File: config.mk
export PLATFORM = ihp-sg13g2
export DESIGN_NAME = fetch_stage
export DESIGN_NICKNAME = d
export VERILOG_FILES = /design/src/rtl/fetch_stage.sv
export SDC_FILE = /design/constraint.sdc
export NUM_CORES = 1
export LEC_CHECK = 0
export BUFFER_PORTS_ARGS = -buffer_cell sg13g2_buf_2
export CAP_MARGIN = 20
export CORE_MARGIN = 35
export CORE_UTILIZATION = 45
export DETAILED_ROUTE_END_ITERATION = 6
export HOLD_SLACK_MARGIN = 0.05
export MAX_ROUTING_LAYER = Metal4
export PLACE_DENSITY = 0.92
export SLEW_MARGIN = 30
export SYNTH_ARGS = -nofsm -noshare
export SYNTH_HDL_FRONTEND = slang
export SYNTH_SLANG_ARGS = --single-unit
File: constraint.sdc
create_clock -name clk -period 1.7 [get_ports clk]
set_input_delay 0.085 -clock clk [delete_from_list [all_inputs] [get_ports clk]]
set_output_delay 0.085 -clock clk [all_outputs]
set_load 0.1 [all_outputs]
File: src/rtl/fetch_stage.sv
// -----------------------------------------------------------------------------
// fetch_stage
//   Instruction fetch stage: word-addressed PC, IF/ID pipeline register and a
//   two-state RUN/HALT controller. Redirects (branch over jump) always win,
//   flush IF/ID and leave HALT. Fetching at or beyond MEM_DEPTH parks the stage
//   in HALT, where it emits bubbles until the next redirect.
//
//   Optional build macro: FETCH_PERF_CNT_EN adds fetchCount / stallCount
//   performance counters as extra output ports.
// -----------------------------------------------------------------------------
module fetch_stage #(
  parameter int unsigned MEM_DEPTH = 32,
  parameter logic [31:0] NOP_WORD  = 32'h0000_0000
) (
  input  logic        clk,
  input  logic        reset,
  input  logic        stall,
  input  logic        branchTaken,
  input  logic [31:0] branchTarget,
  input  logic        jump,
  input  logic [31:0] jumpTarget,
  output logic [31:0] pcOut,
  input  logic [31:0] instrIn,
  output logic [31:0] ifidInstr,
  output logic [31:0] ifidPcPlus1,
  output logic        ifidValid,
  output logic        halted
`ifdef FETCH_PERF_CNT_EN
  ,
  output logic [31:0] fetchCount,
  output logic [31:0] stallCount
`endif
);

  typedef enum logic {
    ST_RUN  = 1'b0,
    ST_HALT = 1'b1
  } state_t;

  // Widened limit so the compare stays correct for any 32-bit PC value.
  localparam logic [32:0] MEM_LIMIT = 33'(MEM_DEPTH);

  state_t      state_q, state_d;
  logic [31:0] pc_q, pc_d;
  logic [31:0] ifid_instr_q, ifid_instr_d;
  logic [31:0] ifid_pc_plus1_q, ifid_pc_plus1_d;
  logic        ifid_valid_q, ifid_valid_d;

  logic        redirect;
  logic [31:0] redirect_target;
  logic [31:0] pc_plus1;
  logic        past_end;
  logic        fetch_fire;
  logic        stall_hit;

  // Redirect decode: branch outranks jump when both are raised together.
  assign redirect        = branchTaken | jump;
  assign redirect_target = branchTaken ? branchTarget : jumpTarget;
  assign pc_plus1        = pc_q + 32'd1;
  assign past_end        = {1'b0, pc_q} >= MEM_LIMIT;

  // State register.
  always_ff @(posedge clk) begin
    // NOTE: every clocked assignment is non-blocking so all registers update
    // together from pre-edge values, independent of statement order.
    if (!reset) state_q <= ST_RUN;
    else        state_q <= state_d;
  end

  // Next-state logic: any redirect resumes RUN; running off the end halts.
  always_comb begin
    // NOTE: default assignment first so no path leaves state_d unassigned,
    // which would otherwise infer a latch.
    state_d = state_q;
    if (redirect)
      state_d = ST_RUN;
    else if (state_q == ST_RUN && !stall && past_end)
      state_d = ST_HALT;
  end

  // Output / datapath control: choose next PC and what IF/ID captures.
  always_comb begin
    pc_d            = pc_q;
    ifid_instr_d    = ifid_instr_q;
    ifid_pc_plus1_d = ifid_pc_plus1_q;
    ifid_valid_d    = ifid_valid_q;
    fetch_fire      = 1'b0;
    stall_hit       = 1'b0;

    if (redirect) begin
      // Flush: wrong-path instruction in IF/ID becomes a bubble.
      pc_d            = redirect_target;
      ifid_instr_d    = NOP_WORD;
      ifid_pc_plus1_d = 32'd0;
      ifid_valid_d    = 1'b0;
    end else if (state_q == ST_HALT || past_end) begin
      // Halted (stall ignored) or about to halt: PC holds, bubbles flow.
      if (state_q == ST_RUN && stall) begin
        stall_hit = 1'b1;
      end else begin
        ifid_instr_d    = NOP_WORD;
        ifid_pc_plus1_d = 32'd0;
        ifid_valid_d    = 1'b0;
      end
    end else if (stall) begin
      // Hazard hold: PC and IF/ID keep their values.
      stall_hit = 1'b1;
    end else begin
      pc_d            = pc_plus1;
      ifid_instr_d    = instrIn;
      ifid_pc_plus1_d = pc_plus1;
      ifid_valid_d    = 1'b1;
      fetch_fire      = 1'b1;
    end
  end

  assign halted      = (state_q == ST_HALT);
  assign pcOut       = pc_q;
  assign ifidInstr   = ifid_instr_q;
  assign ifidPcPlus1 = ifid_pc_plus1_q;
  assign ifidValid   = ifid_valid_q;

  // PC and IF/ID pipeline register.
  always_ff @(posedge clk) begin
    if (!reset) begin
      pc_q            <= 32'd0;
      ifid_instr_q    <= NOP_WORD;
      ifid_pc_plus1_q <= 32'd0;
      ifid_valid_q    <= 1'b0;
    end else begin
      pc_q            <= pc_d;
      ifid_instr_q    <= ifid_instr_d;
      ifid_pc_plus1_q <= ifid_pc_plus1_d;
      ifid_valid_q    <= ifid_valid_d;
    end
  end

`ifdef FETCH_PERF_CNT_EN
  logic [31:0] fetch_cnt_q, stall_cnt_q;

  // Performance counters: real fetches and RUN-state stall cycles, free-wrapping.
  always_ff @(posedge clk) begin
    if (!reset) begin
      fetch_cnt_q <= 32'd0;
      stall_cnt_q <= 32'd0;
    end else begin
      if (fetch_fire) fetch_cnt_q <= fetch_cnt_q + 32'd1;
      if (stall_hit)  stall_cnt_q <= stall_cnt_q + 32'd1;
    end
  end

  assign fetchCount = fetch_cnt_q;
  assign stallCount = stall_cnt_q;
`else
  // Counter enables have no consumer in this build.
  logic unused_perf;
  assign unused_perf = fetch_fire ^ stall_hit;
`endif

endmodule

Yosys cells after proc, flatten, opt, wreduce, memory -nomap -nowiden

Index checks and enable logic that the tools add are counted.

Output and inout port bits: 98
Register bits after elaboration: 98

Bitwise gates (word level): 3
Eq/ne operators: 4
Muxes and demuxes: 11
$lt $le $gt $ge: 1
Reduce and logical (&&, ||, !) cells: 8
$add $sub $neg: 1

Operators by type and width:

| operator                                                            | count |
|---|---|
| 2-to-1 mux 32 bit                                                   | 8 |
| adder 32 x 1 -> 32 bit (second input constant)                      | 1 |
| greater-or-equal comparator 32 x 6 -> 1 bit (second input constant) | 1 |
| != test 2 x 1 -> 1 bit (second input constant)                      | 2 |
| != test 2 bit (second input constant)                               | 2 |
| AND reduction 2 bit                                                 | 2 |
| logical AND 1 bit                                                   | 3 |
| 2-to-1 mux 1 bit                                                    | 3 |
| NOT 1 bit                                                           | 2 |
| OR reduction 2 bit                                                  | 1 |
| logical NOT 1 bit                                                   | 1 |
| logical OR 1 bit                                                    | 1 |
| OR 1 bit                                                            | 1 |

Logic depth before layout (Yosys ltp)

Gate-level depths: netlist (run 1).

Word-level depth: 4
Gate-level depth with buffers: 7
Gate-level depth less buffers: 5

Worst setup path after synthesis (run 1)

Ideal clock, no wire load.

Path type: register -> register
Start: register pc_q[12], in the netlist pcOut[12]
End: register pc_q[12], in the netlist pcOut[12]
Required time: 1.579 ns
Clock period less this slack: 1.491 ns
Cell stages (with the launch flop): 7
Path slack: 0.209 ns
Data arrival time: 1.370 ns
Cell sequence: dfrbpq_1 > nor4_1 > nand4_1 > nor2_2 > nor2_1 > buf_2 > a21o_1

Longest elaborated chain between the ends: 4
Elaborated cells on any way between the ends: 8
Classes of those cells: 1 x add/sub; 1 x order compare; 1 x eq/ne; 3 x mux; 2 x reduce/logical

Ends and longest elaborated chain:

| item                                                                                  | RTL line | text |
|---|---|---|
| start, declared                                                                       | 44       | `logic [31:0] pc_q, pc_d;` |
| start signal, assigned                                                                | 131      | `pc_q <= pc_d;` |
| adder 32 x 1 -> 32 bit or greater-or-equal comparator 32 x 6 -> 1 bit (tied branches) | 59, 60   |  |
| 2-to-1 mux 32 bit or logical OR 1 bit (tied branches)                                 | 105, 96  |  |
| 2-to-1 mux 32 bit or != test 2 bit (tied branches)                                    | --       |  |
| 2-to-1 mux 32 bit or AND reduction 2 bit (tied branches)                              | --       |  |

Several ways; a longest one is shown, not always the timed one. The select of a mux whose other input is x is not followed.
A chain may end at the register's enable or synchronous reset.

Worst setup path after layout (run 1)

Start: register pc_q[0], in the netlist pcOut[0]
End: register pc_q[6], in the netlist pcOut[6]

The elaborated chain is that of the path after synthesis.

==> reports/qor.yml, run 1 <==
timing:
  timing.final.ws_setup_ps: 119
  worstMarginPinSlew_ps: 358
  rsz0062_at_grt: "false"
  setup_violations: 0
  fin_crit_ps: 1580
  hold_viol_final: 0
  relSlewSlack_pct: 85.7
  period_share_pct: 93.0
  drv_fanout: 1
  skew_ps: 4.84
  tns_ps: 0
  max_freq_mhz: 632
  finalMaxSlewViolations: 0
yosys:
  ys_warn_count: 1
  synthDistinctLibCells: 24
  netlist_area_mm2: 0.00616
  ys_seq_elements: 72
  seq_area_frac_synth_pct: 57.3
  synth_cells: 353
  avgSynthCellArea_um2: 17.4
cells_and_area:
  nNetsFinal: 815
  syn_to_final_growth_pct: 65.2
  regArea_mm2: 0.00353
  multi_input_area_mm2: 0.00220
  fill_cells: 512
  drive_above_1_share_pct: 26.4
  diodes: 0
  final_area_mm2: 0.0102
outcome:
  violations: "fanout limit"
  outcome: "complete, but fails checks"
placed_design:
  gp_congestion: 0.796
  postPlaceCellArea_mm2: 0.00832
  io_buffers: 172
  dp_hpwl_mm: 17.5
  dpl_worst_slack_ps: 245
die:
  start_util_pct: 46.6
  die_h_um: 187
  ioPinCount: 199
  nWellTaps: 0
  coreArea_mm2: 0.0132
  rows: 30
  die_x_um: 187
  die-area_mm2: 0.0350
drt:
  drt-total-wl_mm: 24.0
  avgViaCountPerCell: 5.51
  dr_total_vias: 3966
  drc: 0
  wl_metal4_mm: 1.01
  ant_nets: 0
  wl_per_cell_um: 33.4
  wl_metal3_mm: 10.6
  first_iter_violations: 291
  routedLengthmetal2_mm: 12.4
  top_layer: "Metal4"
  drt_first_pass_iters: 5
power:
  leakagePower_nw: 284
  p_int_mw: 3.34
  switching_share_pct: 22.2
  comb_power_share_pct: 17.3
  power.net_switching_mw: 0.955
  power.share.clock_pct: 27.3
  p_per_area_mw_per_mm2: 423
  p_seq_share_pct: 55.4
  peakVddDrop_uv: 9450
global_route:
  grt_pass1_wl_mm: 33.0
  grt_pass1_vias: 3975
  overflow: 0
  grt_max_degree: 17
  grt_usage_pct: 12.4
  antenna_found_initial: 0
worst_setup_path:
  crit_family: "simple AND/OR/NAND/NOR gates"
  crit_slowest_cell: "dlygate4sd3_1"
  timing.rr.start: "pcOut[0]$_SDFFE_PN0P_"
  crit_fanout: 8
  cp.required_ps: 1900
  crit_chain: "nand4_1 -> or2_1 -> o21ai_1 -> nand4_1 -> dlygate4sd3_1 -> nor2_1"
  cpMostUsedCell: "nand4_1"
  critPathLaunchType: "flop"
  worstPathArrival_ps: 1780
  crit_path_max_incr_delay_ps: 420
  critPathKind: "flop to flop"
  setup.worst_path.start: "pcOut[0]$_SDFFE_PN0P_"
  crit_buf_inv: 1
  cp-end-kind: "flop"
run:
  maxCapViolCount: 0
min_path:
  min_path_type: "input pin to flop"
  min_from: "branchTarget[5]"
cts:
  root_buffer: "buf_4"
  clock_latency_ps: 330
  cts_buffer_depth: 2
  h-tree-depth: 4
  clock-sinks: 72
  postCtsResizedCells: 0
  path_clk_slew_ps: 30
  numCtsBuffers: 17
  cts_tree: "done"
-- cell usage in the layout (no fill, tap or decap), types with 16 or more instances in the layout --
cell	n
a22oi_1	67
tiehi	72
dlygate4sd3_1	87
buf_1	39
a21o_1	25
buf_2	172
dfrbpq_1	72
nor2b_1	28
buf_8	16
nor2_1	46
tielo	26
-- per-stage QoR --
| stage | util [%] | cells | hold slack, ps | power [mW] |
|---|---|---|---|---|
| final | 76.9 | 720 | 70.5 | 4.30 |
| after global routing | 76.9 | 720 | 52.1 | 4.42 |
| after CTS | 76.9 | 720 | 52.9 | 4.29 |
| after detailed placement | 62.9 | 608 | 271 | 2.98 |
| after global placement | 62.9 | 608 | 266 | 2.97 |
| after floorplan | - | 449 | 199 | 2.82 |
-- per-layer routing --
layer   track usage [%]  up-vias
Metal1                -     1917
Metal2             22.8     1863
Metal3             13.9      186
Metal4            0.128        0
Metal5                -        -
-- kinds of logic after synthesis --
family	synth area share (%)
buffers and inverters	6.72
flip-flops	57.3
multiplexers	0.295
other	0.236
XOR/XNOR	1.89
AND/OR/NAND/NOR	14.4
AO/OA/AOI/OAI	19.1
-- cell usage after synthesis --
master / n / share of area [%]
a221oi_1: 1 / 0.24
tielo: 1 / 0.12
nor2b_1: 28 / 4.1
nand2_1: 6 / 0.71
nand2b_1: 5 / 0.74
buf_1: 50 / 5.9
nor4_1: 7 / 1.2
o21ai_1: 10 / 1.5
dfrbpq_1: 72 / 57
xnor2_1: 7 / 1.7
nand4_1: 4 / 0.71
nor2_1: 46 / 5.4
nor2_2: 1 / 0.18
buf_2: 2 / 0.29
tiehi: 1 / 0.12
nor3_1: 4 / 0.59
mux2_1: 1 / 0.29
a21o_1: 25 / 5.2
inv_1: 6 / 0.53
xor2_1: 1 / 0.24
or2_1: 1 / 0.15
a21oi_1: 3 / 0.44
nand3_1: 4 / 0.59
a22oi_1: 67 / 12
-- state kept, by name, summed over array words and instances, names as in the netlist --
register	count
ifidValid	1
ifidPcPlus1	6
ifidInstr	32
halted	1
pcOut	32
-- worst min-delay path: cells and delay by family --
family	cells	cell delay, ps
AND/OR/NAND/NOR	1	40
buffers and inverters	2	100
AO/OA/AOI/OAI	2	150
-- final timing paths --
kind	end	slack, ps	cells after the start
worst min-delay path	pcOut[5]$_SDFFE_PN0P_	70	5
worst max-delay path	pcOut[6]$_SDFFE_PN0P_	120	6
worst max register to register	pcOut[6]$_SDFFE_PN0P_	120	6
worst min register to register	ifidPcPlus1[0]$_SDFFE_PP0P_	320	2
-- power by group through the flow --
| stage | Combinational, mW | Sequential [mW] | Clock [mW] |
|---|---|---|---|
| 6_report | 0.745 | 2.38 | 1.17 |
| 5_1_grt | 0.782 | 2.38 | 1.25 |
| 4_1_cts | 0.717 | 2.38 | 1.19 |
| 3_5_place_dp | 0.581 | 2.40 | 0 |
| 3_3_place_gp | 0.574 | 2.40 | 0 |
| 2_1_floorplan | 0.258 | 2.57 | 0 |
-- final cells by class --
cell class / count / share of cell area [%]
clock buffers: 17 / 3.85
clock inverters: 8 / 0.428
inverters: 6 / 0.321
tie cells: 98 / 6.99
repair buffers: 298 / 32.1
multi-input cells: 221 / 21.7
flip-flops and latches: 72 / 34.7
-- timing repair --
action                                  CTS  global route
endpoints found under the setup margin    0             0
hold buffers                             87             0
setup buffers                             0             0
endpoints found under the hold margin    61             0
Power figures use the tool's default switching activity.
==> run 2: changes to the inputs <==
--- a/config.mk
+++ b/config.mk
@@ -5,14 +5,17 @@
 export SDC_FILE = /design/constraint.sdc
 export NUM_CORES = 1
 export LEC_CHECK = 0
+export ABC_AREA = 1
 export BUFFER_PORTS_ARGS = -buffer_cell sg13g2_buf_2
 export CAP_MARGIN = 20
 export CORE_MARGIN = 35
 export CORE_UTILIZATION = 45
 export DETAILED_ROUTE_END_ITERATION = 6
+export GPL_TIMING_DRIVEN = 1
 export HOLD_SLACK_MARGIN = 0.05
 export MAX_ROUTING_LAYER = Metal4
-export PLACE_DENSITY = 0.92
+export PLACE_DENSITY = 0.89
+export RECOVER_POWER = 25
 export SLEW_MARGIN = 30
 export SYNTH_ARGS = -nofsm -noshare
 export SYNTH_HDL_FRONTEND = slang
==> run 2 against run 1 <==
  * The run still ends with fanout limit unresolved
  * Via count is 12% higher
  * Count of clock-buffer cells in the layout is the same
  * Die area increased by 9.1%
  * First-iteration DRC count increased by 23%
  * Critical endpoint is now ifidInstr[17]$_SDFFE_PP0P_
  * Flip-flop and latch count stayed put
  * Register-to-register slack better by 20 ps
  * Largest power group unchanged
  * Sequential share of layout area is 1.9 points lower
  * Clock skew about the same
  * Synthesized area is 15% higher
  * Largest cell class unchanged
==> reports/qor.yml, run 2 <==
outcome:
  outcome: "complete, but fails checks"
  violations: "fanout limit"
die:
  die-area_mm2: 0.0381
  die_h_um: 195
  coreArea_mm2: 0.0151
  start_util_pct: 46.8
  nWellTaps: 0
  ioPinCount: 199
  rows: 32
  die_x_um: 195
cts:
  root_buffer: "buf_4"
  numCtsBuffers: 17
  path_clk_slew_ps: 30
  cts_tree: "done"
  h-tree-depth: 4
  clock_latency_ps: 330
  cts_buffer_depth: 2
  clock-sinks: 72
placed_design:
  gp_congestion: 0.748
  io_buffers: 172
  dp_hpwl_mm: 18.6
global_route:
  grt_pass1_wl_mm: 35.8
  antenna_found_initial: 0
  grt_max_degree: 17
  overflow: 0
  grt_usage_pct: 11.6
  grt_pass1_vias: 4423
power:
  leakagePower_nw: 356
  switching_share_pct: 23.2
  power.net_switching_mw: 1.02
  p_seq_share_pct: 54.4
  p_per_area_mw_per_mm2: 407
  comb_power_share_pct: 18.5
  power.share.clock_pct: 27.1
  p_int_mw: 3.36
  peakVddDrop_uv: 10700
timing:
  skew_ps: 4.91
  hold_viol_final: 0
  finalMaxSlewViolations: 0
  rsz0062_at_grt: "false"
  holdWs_ps: 66.3
  relSlewSlack_pct: 81.2
  tns_ps: 0
  fin_crit_ps: 1560
  max_freq_mhz: 641
  period_share_pct: 91.8
  setup_violations: 0
  drv_fanout: 1
  worstMarginPinSlew_ps: 471
drt:
  ant_nets: 0
  drt-total-wl_mm: 24.5
  avgViaCountPerCell: 5.18
  drt_first_pass_iters: 4
  dr_total_vias: 4425
  drc: 0
  first_iter_violations: 357
  wl_per_cell_um: 28.7
cells_and_area:
  layout_commonest_cell: "nand2_1"
  diodes: 0
  drive_above_1_share_pct: 19.6
  fill_cells: 694
  syn_to_final_growth_pct: 52.3
  most-common-layout-cells: "nand2_1 (156), buf_2 (140), buf_1 (76)"
  nNetsFinal: 950
run:
  maxCapViolCount: 0
worst_setup_path:
  worstPathArrival_ps: 1780
  crit_path_max_incr_delay_ps: 390
  reg2reg_depth: 10
  cp_num_cells: 10
  crit_slowest_cell: "dlygate4sd3_1"
  cp.required_ps: 1920
  cp-end-kind: "flop"
  crit_chain: "nor2_1 -> nand2_1 -> nor2_1 -> nand2_2 -> nor3_2 -> buf_8 -> buf_2 -> nand2_1 -> a21oi_1 -> dlygate4sd3_1"
  crit_family: "buffers and inverters"
  r2r_end: "ifidInstr[17]$_SDFFE_PP0P_"
  r2r_slack_ps: 140
  timing.rr.start: "pcOut[5]$_SDFFE_PN0P_"
  crit_fanout: 7
  crit_buf_inv: 3
  critPathKind: "flop to flop"
  critPathLaunchType: "flop"
yosys:
  synth_top_cell_by_area: "dfrbpq_1"
  synth-main-ff-cell: "dfrbpq_1"
  ys_seq_elements: 72
  ys_warn_count: 1
  synthTopCellsByCount: "nand2_1 (156), dfrbpq_1 (72), buf_1 (42), a21oi_1 (39), inv_1 (34)"
  synth_compound_area_share_pct: 10.2
  seq_area_frac_synth_pct: 50.0
  synth_xor_area_share_pct: 0.822
  yosys-top-cells-area: "dfrbpq_1 (50%), nand2_1 (16%), a21oi_1 (5.0%), a22oi_1 (4.5%), buf_1 (4.3%)"
  synthDistinctLibCells: 24
  yosys.area.top_type_share_pct: 50.0
  synth.most_common_cell: "nand2_1"
  synthSimpleGateAreaFrac_pct: 28.7
  synthMuxAreaShare_pct: 0
  netlist_area_mm2: 0.00706
  avgSynthCellArea_um2: 14.1
  synth_comb_area_leader: "simple AND/OR/NAND/NOR gates"
  synth_cells: 500
min_path:
  min_path_type: "input pin to flop"
  min_from: "jumpTarget[5]"
  min_path_cells: 5
  hold_end: "pcOut[5]$_SDFFE_PN0P_"
## run 2: cell count changes after synthesis, moves of 9 or more
| cell | before | now |
|---|---|---|
| a21o_1 | 25 | 0 |
| nand3_1 | 4 | 32 |
| a22oi_1 | 67 | 29 |
| nand2_1 | 6 | 156 |
| inv_1 | 6 | 34 |
| o21ai_1 | 10 | 1 |
| buf_2 | 2 | 12 |
| nor2_1 | 46 | 26 |
| a21oi_1 | 3 | 39 |
## run 2: stage by stage
stage	setup WS (ps)	power, mW	util (%)	area (um^2)	instances
floorplan	357	2.91	-	7760	596
global placement	425	3.07	60.6	9140	755
detailed placement	360	3.08	60.6	9140	755
CTS	66.5	4.38	71.5	10800	854
global route	1.11	4.52	71.2	10800	855
finish	140	4.38	71.2	10800	855
## run 2: power by group through the flow
stage	clock network (mW)	registers [mW]	logic, mW
6_report	1.19	2.38	0.809
5_1_grt	1.28	2.38	0.857
4_1_cts	1.21	2.38	0.789
3_5_place_dp	0	2.40	0.675
3_3_place_gp	0	2.40	0.667
2_1_floorplan	0	2.59	0.325
## run 2: worst max-delay path by stage
stage,start,endpoint,slack [ps]
5_1_grt,pcOut[17]$_SDFFE_PN0P_,pcOut[21]$_SDFFE_PN0P_,1
4_1_cts,pcOut[20]$_SDFFE_PN0P_,ifidInstr[17]$_SDFFE_PP0P_,70
6_report,pcOut[5]$_SDFFE_PN0P_,ifidInstr[17]$_SDFFE_PP0P_,140
2_1_floorplan,pcOut[0]$_SDFFE_PN0P_,pcOut[5]$_SDFFE_PN0P_,360
3_3_place_gp,pcOut[5]$_SDFFE_PN0P_,ifidInstr[21]$_SDFFE_PP0P_,430
3_5_place_dp,pcOut[21]$_SDFFE_PN0P_,ifidInstr[7]$_SDFFE_PP0P_,360
## run 2: cell type report
class | count | area (um^2) | area share, %
clock buffers | 17 | 392 | 3.64
clock inverters | 8 | 43.5 | 0.405
inverters | 34 | 185 | 1.72
multi-input cells | 333 | 2800 | 26.1
flip-flops and latches | 72 | 3530 | 32.8
tie cells | 98 | 711 | 6.61
repair buffers | 293 | 3090 | 28.7
## run 2: metal layers
layer / vias to the layer above / routed length [um] / track usage (%)
Metal1: 2240 / - / -
Metal2: 2010 / 12600 / 21.1
Metal3: 175 / 10800 / 13.2
Metal4: 0 / 1050 / 0.112
Metal5: - / 0 / -
## run 2: cells by family (layout without fill, tap and decap cells)
kind of cell | after synthesis | in the layout
and+or+nand+nor | 257 | 257
other | 2 | 98
buffers and inverters | 93 | 352
AOI/OAI and AO/OA | 72 | 72
DFF | 72 | 72
xor gates and xnor gates | 4 | 4
## run 2: repair_timing
action	CTS	global route
hold buffers	74	0
setup buffers	0	1
endpoints found under the hold margin	56	0
setup endpoints to repair	0	2
gates resized for setup	0	5
## run 2: worst reg2reg max path, delay by kind of cell, from the launching register on
family	cells	stage delay, ps
buf+inv	3	620
simple gates	6	530
flops	1	210
compound gates	1	70
==> run 3: changes to the inputs <==
==> constraint.sdc (replaced) <==
create_clock -name clk -period 1.98 [get_ports clk]
set_input_delay 0.099 -clock clk [delete_from_list [all_inputs] [get_ports clk]]
set_output_delay 0.099 -clock clk [all_outputs]
set_load 0.1 [all_outputs]
==> run 3 against run 2 <==
  * The flow still finishes with violations (fanout limit)
  * Total power shrank 15%
  * Clock skew down 1.4 ps
  * Register-to-register slack gained 50 ps
  * Critical endpoint unchanged
  * Combinational power down 20%
  * Highest routed layer unchanged
  * Non-clock buffer count shrank 22
==> reports/qor.yml, run 3 (synthesis results as in run 2) <==
drt:
  drc: 0
  ant_nets: 0
  avgViaCountPerCell: 5.06
  first_iter_violations: 240
  wl_metal3_mm: 10.6
  drt_first_pass_iters: 4
  wl_per_cell_um: 27.9
  drt-total-wl_mm: 23.2
  dr_total_vias: 4212
  routedLengthmetal2_mm: 12.0
  wl_metal4_um: 615
cts:
  clock-sinks: 72
  numCtsBuffers: 17
  cts_tree: "done"
  path_clk_slew_ps: 30
  postCtsResizedCells: 0
  cts_buffer_depth: 2
  h-tree-depth: 4
  clock_latency_ps: 330
  root_buffer: "buf_4"
cells_and_area:
  regArea_mm2: 0.00353
  most-common-layout-cells: "nand2_1 (156), buf_2 (138), buf_1 (77)"
  nNetsFinal: 928
  final_area_mm2: 0.0104
  fill_cells: 761
  drive_above_1_share_pct: 19.6
  multi_input_area_mm2: 0.00280
  diodes: 0
  layout_commonest_cell: "nand2_1"
  syn_to_final_growth_pct: 47.1
  finish.utilization_pct: 68.8
worst_setup_path:
  reg2reg_depth: 9
  worstPathArrival_ps: 2010
  cp.required_ps: 2190
  cp_num_cells: 9
  r2r_slack_ps: 190
  crit_family: "buffers and inverters"
  critPathLaunchType: "flop"
  setup.worst_path.start: "pcOut[5]$_SDFFE_PN0P_"
  crit_chain: "nor2_1 -> nand2_1 -> nor2_1 -> nand2_2 -> nor3_2 -> nand2_1 -> dlygate4sd3_1 -> a21oi_1 -> dlygate4sd3_1"
  critPathKind: "flop to flop"
  crit_fanout: 6
  crit_slowest_cell: "dlygate4sd3_1"
  crit_path_max_incr_delay_ps: 400
  cp-end-kind: "flop"
  r2r_end: "ifidInstr[17]$_SDFFE_PP0P_"
  endpoint: "ifidInstr[17]$_SDFFE_PP0P_"
  crit_buf_inv: 2
  timing.rr.start: "pcOut[5]$_SDFFE_PN0P_"
timing:
  setup_violations: 0
  finalMaxSlewViolations: 0
  tns_ps: 0
  fin_crit_ps: 1790
  hold_viol_final: 0
  period_share_pct: 90.5
  drv_fanout: 1
  worstMarginPinSlew_ps: 468
  skew_ps: 3.50
  relSlewSlack_pct: 81.3
  rsz0062_at_grt: "false"
  max_freq_mhz: 558
power:
  peakVddDrop_uv: 6010
  p_per_area_mw_per_mm2: 358
  p_seq_share_pct: 55.0
  power.share.clock_pct: 27.5
  leakagePower_nw: 359
  power.net_switching_mw: 0.863
  switching_share_pct: 23.2
  comb_power_share_pct: 17.5
  p_int_mw: 2.85
outcome:
  violations: "fanout limit"
  outcome: "complete, but fails checks"
placed_design:
  gp_congestion: 0.748
  dp_hpwl_mm: 18.7
  io_buffers: 172
  postPlaceCellArea_mm2: 0.00910
global_route:
  overflow: 0
  antenna_found_initial: 0
  grt_usage_pct: 10.9
  grt_pass1_vias: 4317
  grt_pass1_wl_mm: 33.4
  grt_max_degree: 17
die:
  die-area_mm2: 0.0381
  nWellTaps: 0
  die_x_um: 195
  die_h_um: 195
  ioPinCount: 199
  start_util_pct: 46.8
  rows: 32
  coreArea_mm2: 0.0151
min_path:
  min_path_type: "input pin to flop"
run:
  maxCapViolCount: 0
## run 3: worst min path at each step
stage,to,depth (start not counted),start
after floorplan,ifidInstr[0]$_SDFFE_PP0P_,2,instrIn[0]
after global placement,ifidInstr[19]$_SDFFE_PP0P_,3,instrIn[19]
after detailed placement,ifidInstr[29]$_SDFFE_PP0P_,3,instrIn[29]
after CTS,pcOut[15]$_SDFFE_PN0P_,4,jumpTarget[15]
after global routing,pcOut[7]$_SDFFE_PN0P_,4,branchTarget[7]
final,pcOut[12]$_SDFFE_PN0P_,4,jumpTarget[12]
## run 3: what timing repair did
action                                 CTS  global route
hold buffers                            54             2
setup buffers                            0             0
endpoints found under the hold margin   50             2
## run 3: worst min-delay path, delay by kind of cell
family                 cells  cell delay, ps
AOI/OAI and AO/OA          1              70
buffers and inverters      1              60
and+or+nand+nor            2             140
## run 3: layer usage
metal | up-vias | global-route usage [%] | part of all wire, %
Metal1 | 2190 | - | -
Metal2 | 1918 | 19.3 | 52
Metal3 | 104 | 13.0 | 46
Metal4 | 0 | 0 | 2.6
Metal5 | - | - | 0
## run 3: final cells by class
class | instances | share of cell area (%)
Multi-Input combinational cell | 333 | 27.0
Sequential cell | 72 | 34.0
Clock inverter | 8 | 0.419
Timing Repair Buffer | 271 | 26.2
Clock buffer | 17 | 3.77
Inverter | 34 | 1.78
Tie cell | 98 | 6.85
## run 3: power groups by stage
stage / Clock, mW / Sequential (mW) / Combinational [mW]
after detailed placement: 0 / 2.06 / 0.577
final: 1.02 / 2.04 / 0.651
after global placement: 0 / 2.06 / 0.569
after global routing: 1.10 / 2.05 / 0.693
after floorplan: 0 / 2.22 / 0.279
after CTS: 1.04 / 2.04 / 0.640
## run 3: stage by stage
| stage | hold slack (ps) | setup slack [ps] | power, mW | std cells |
|---|---|---|---|---|
| final | 61.3 | 187 | 3.72 | 833 |
| after global routing | 50.2 | 34.9 | 3.84 | 833 |
| after detailed placement | 282 | 596 | 2.64 | 752 |
| after floorplan | 207 | 637 | 2.50 | 596 |
| after global placement | 275 | 633 | 2.63 | 752 |
| after CTS | 50.1 | 206 | 3.73 | 831 |
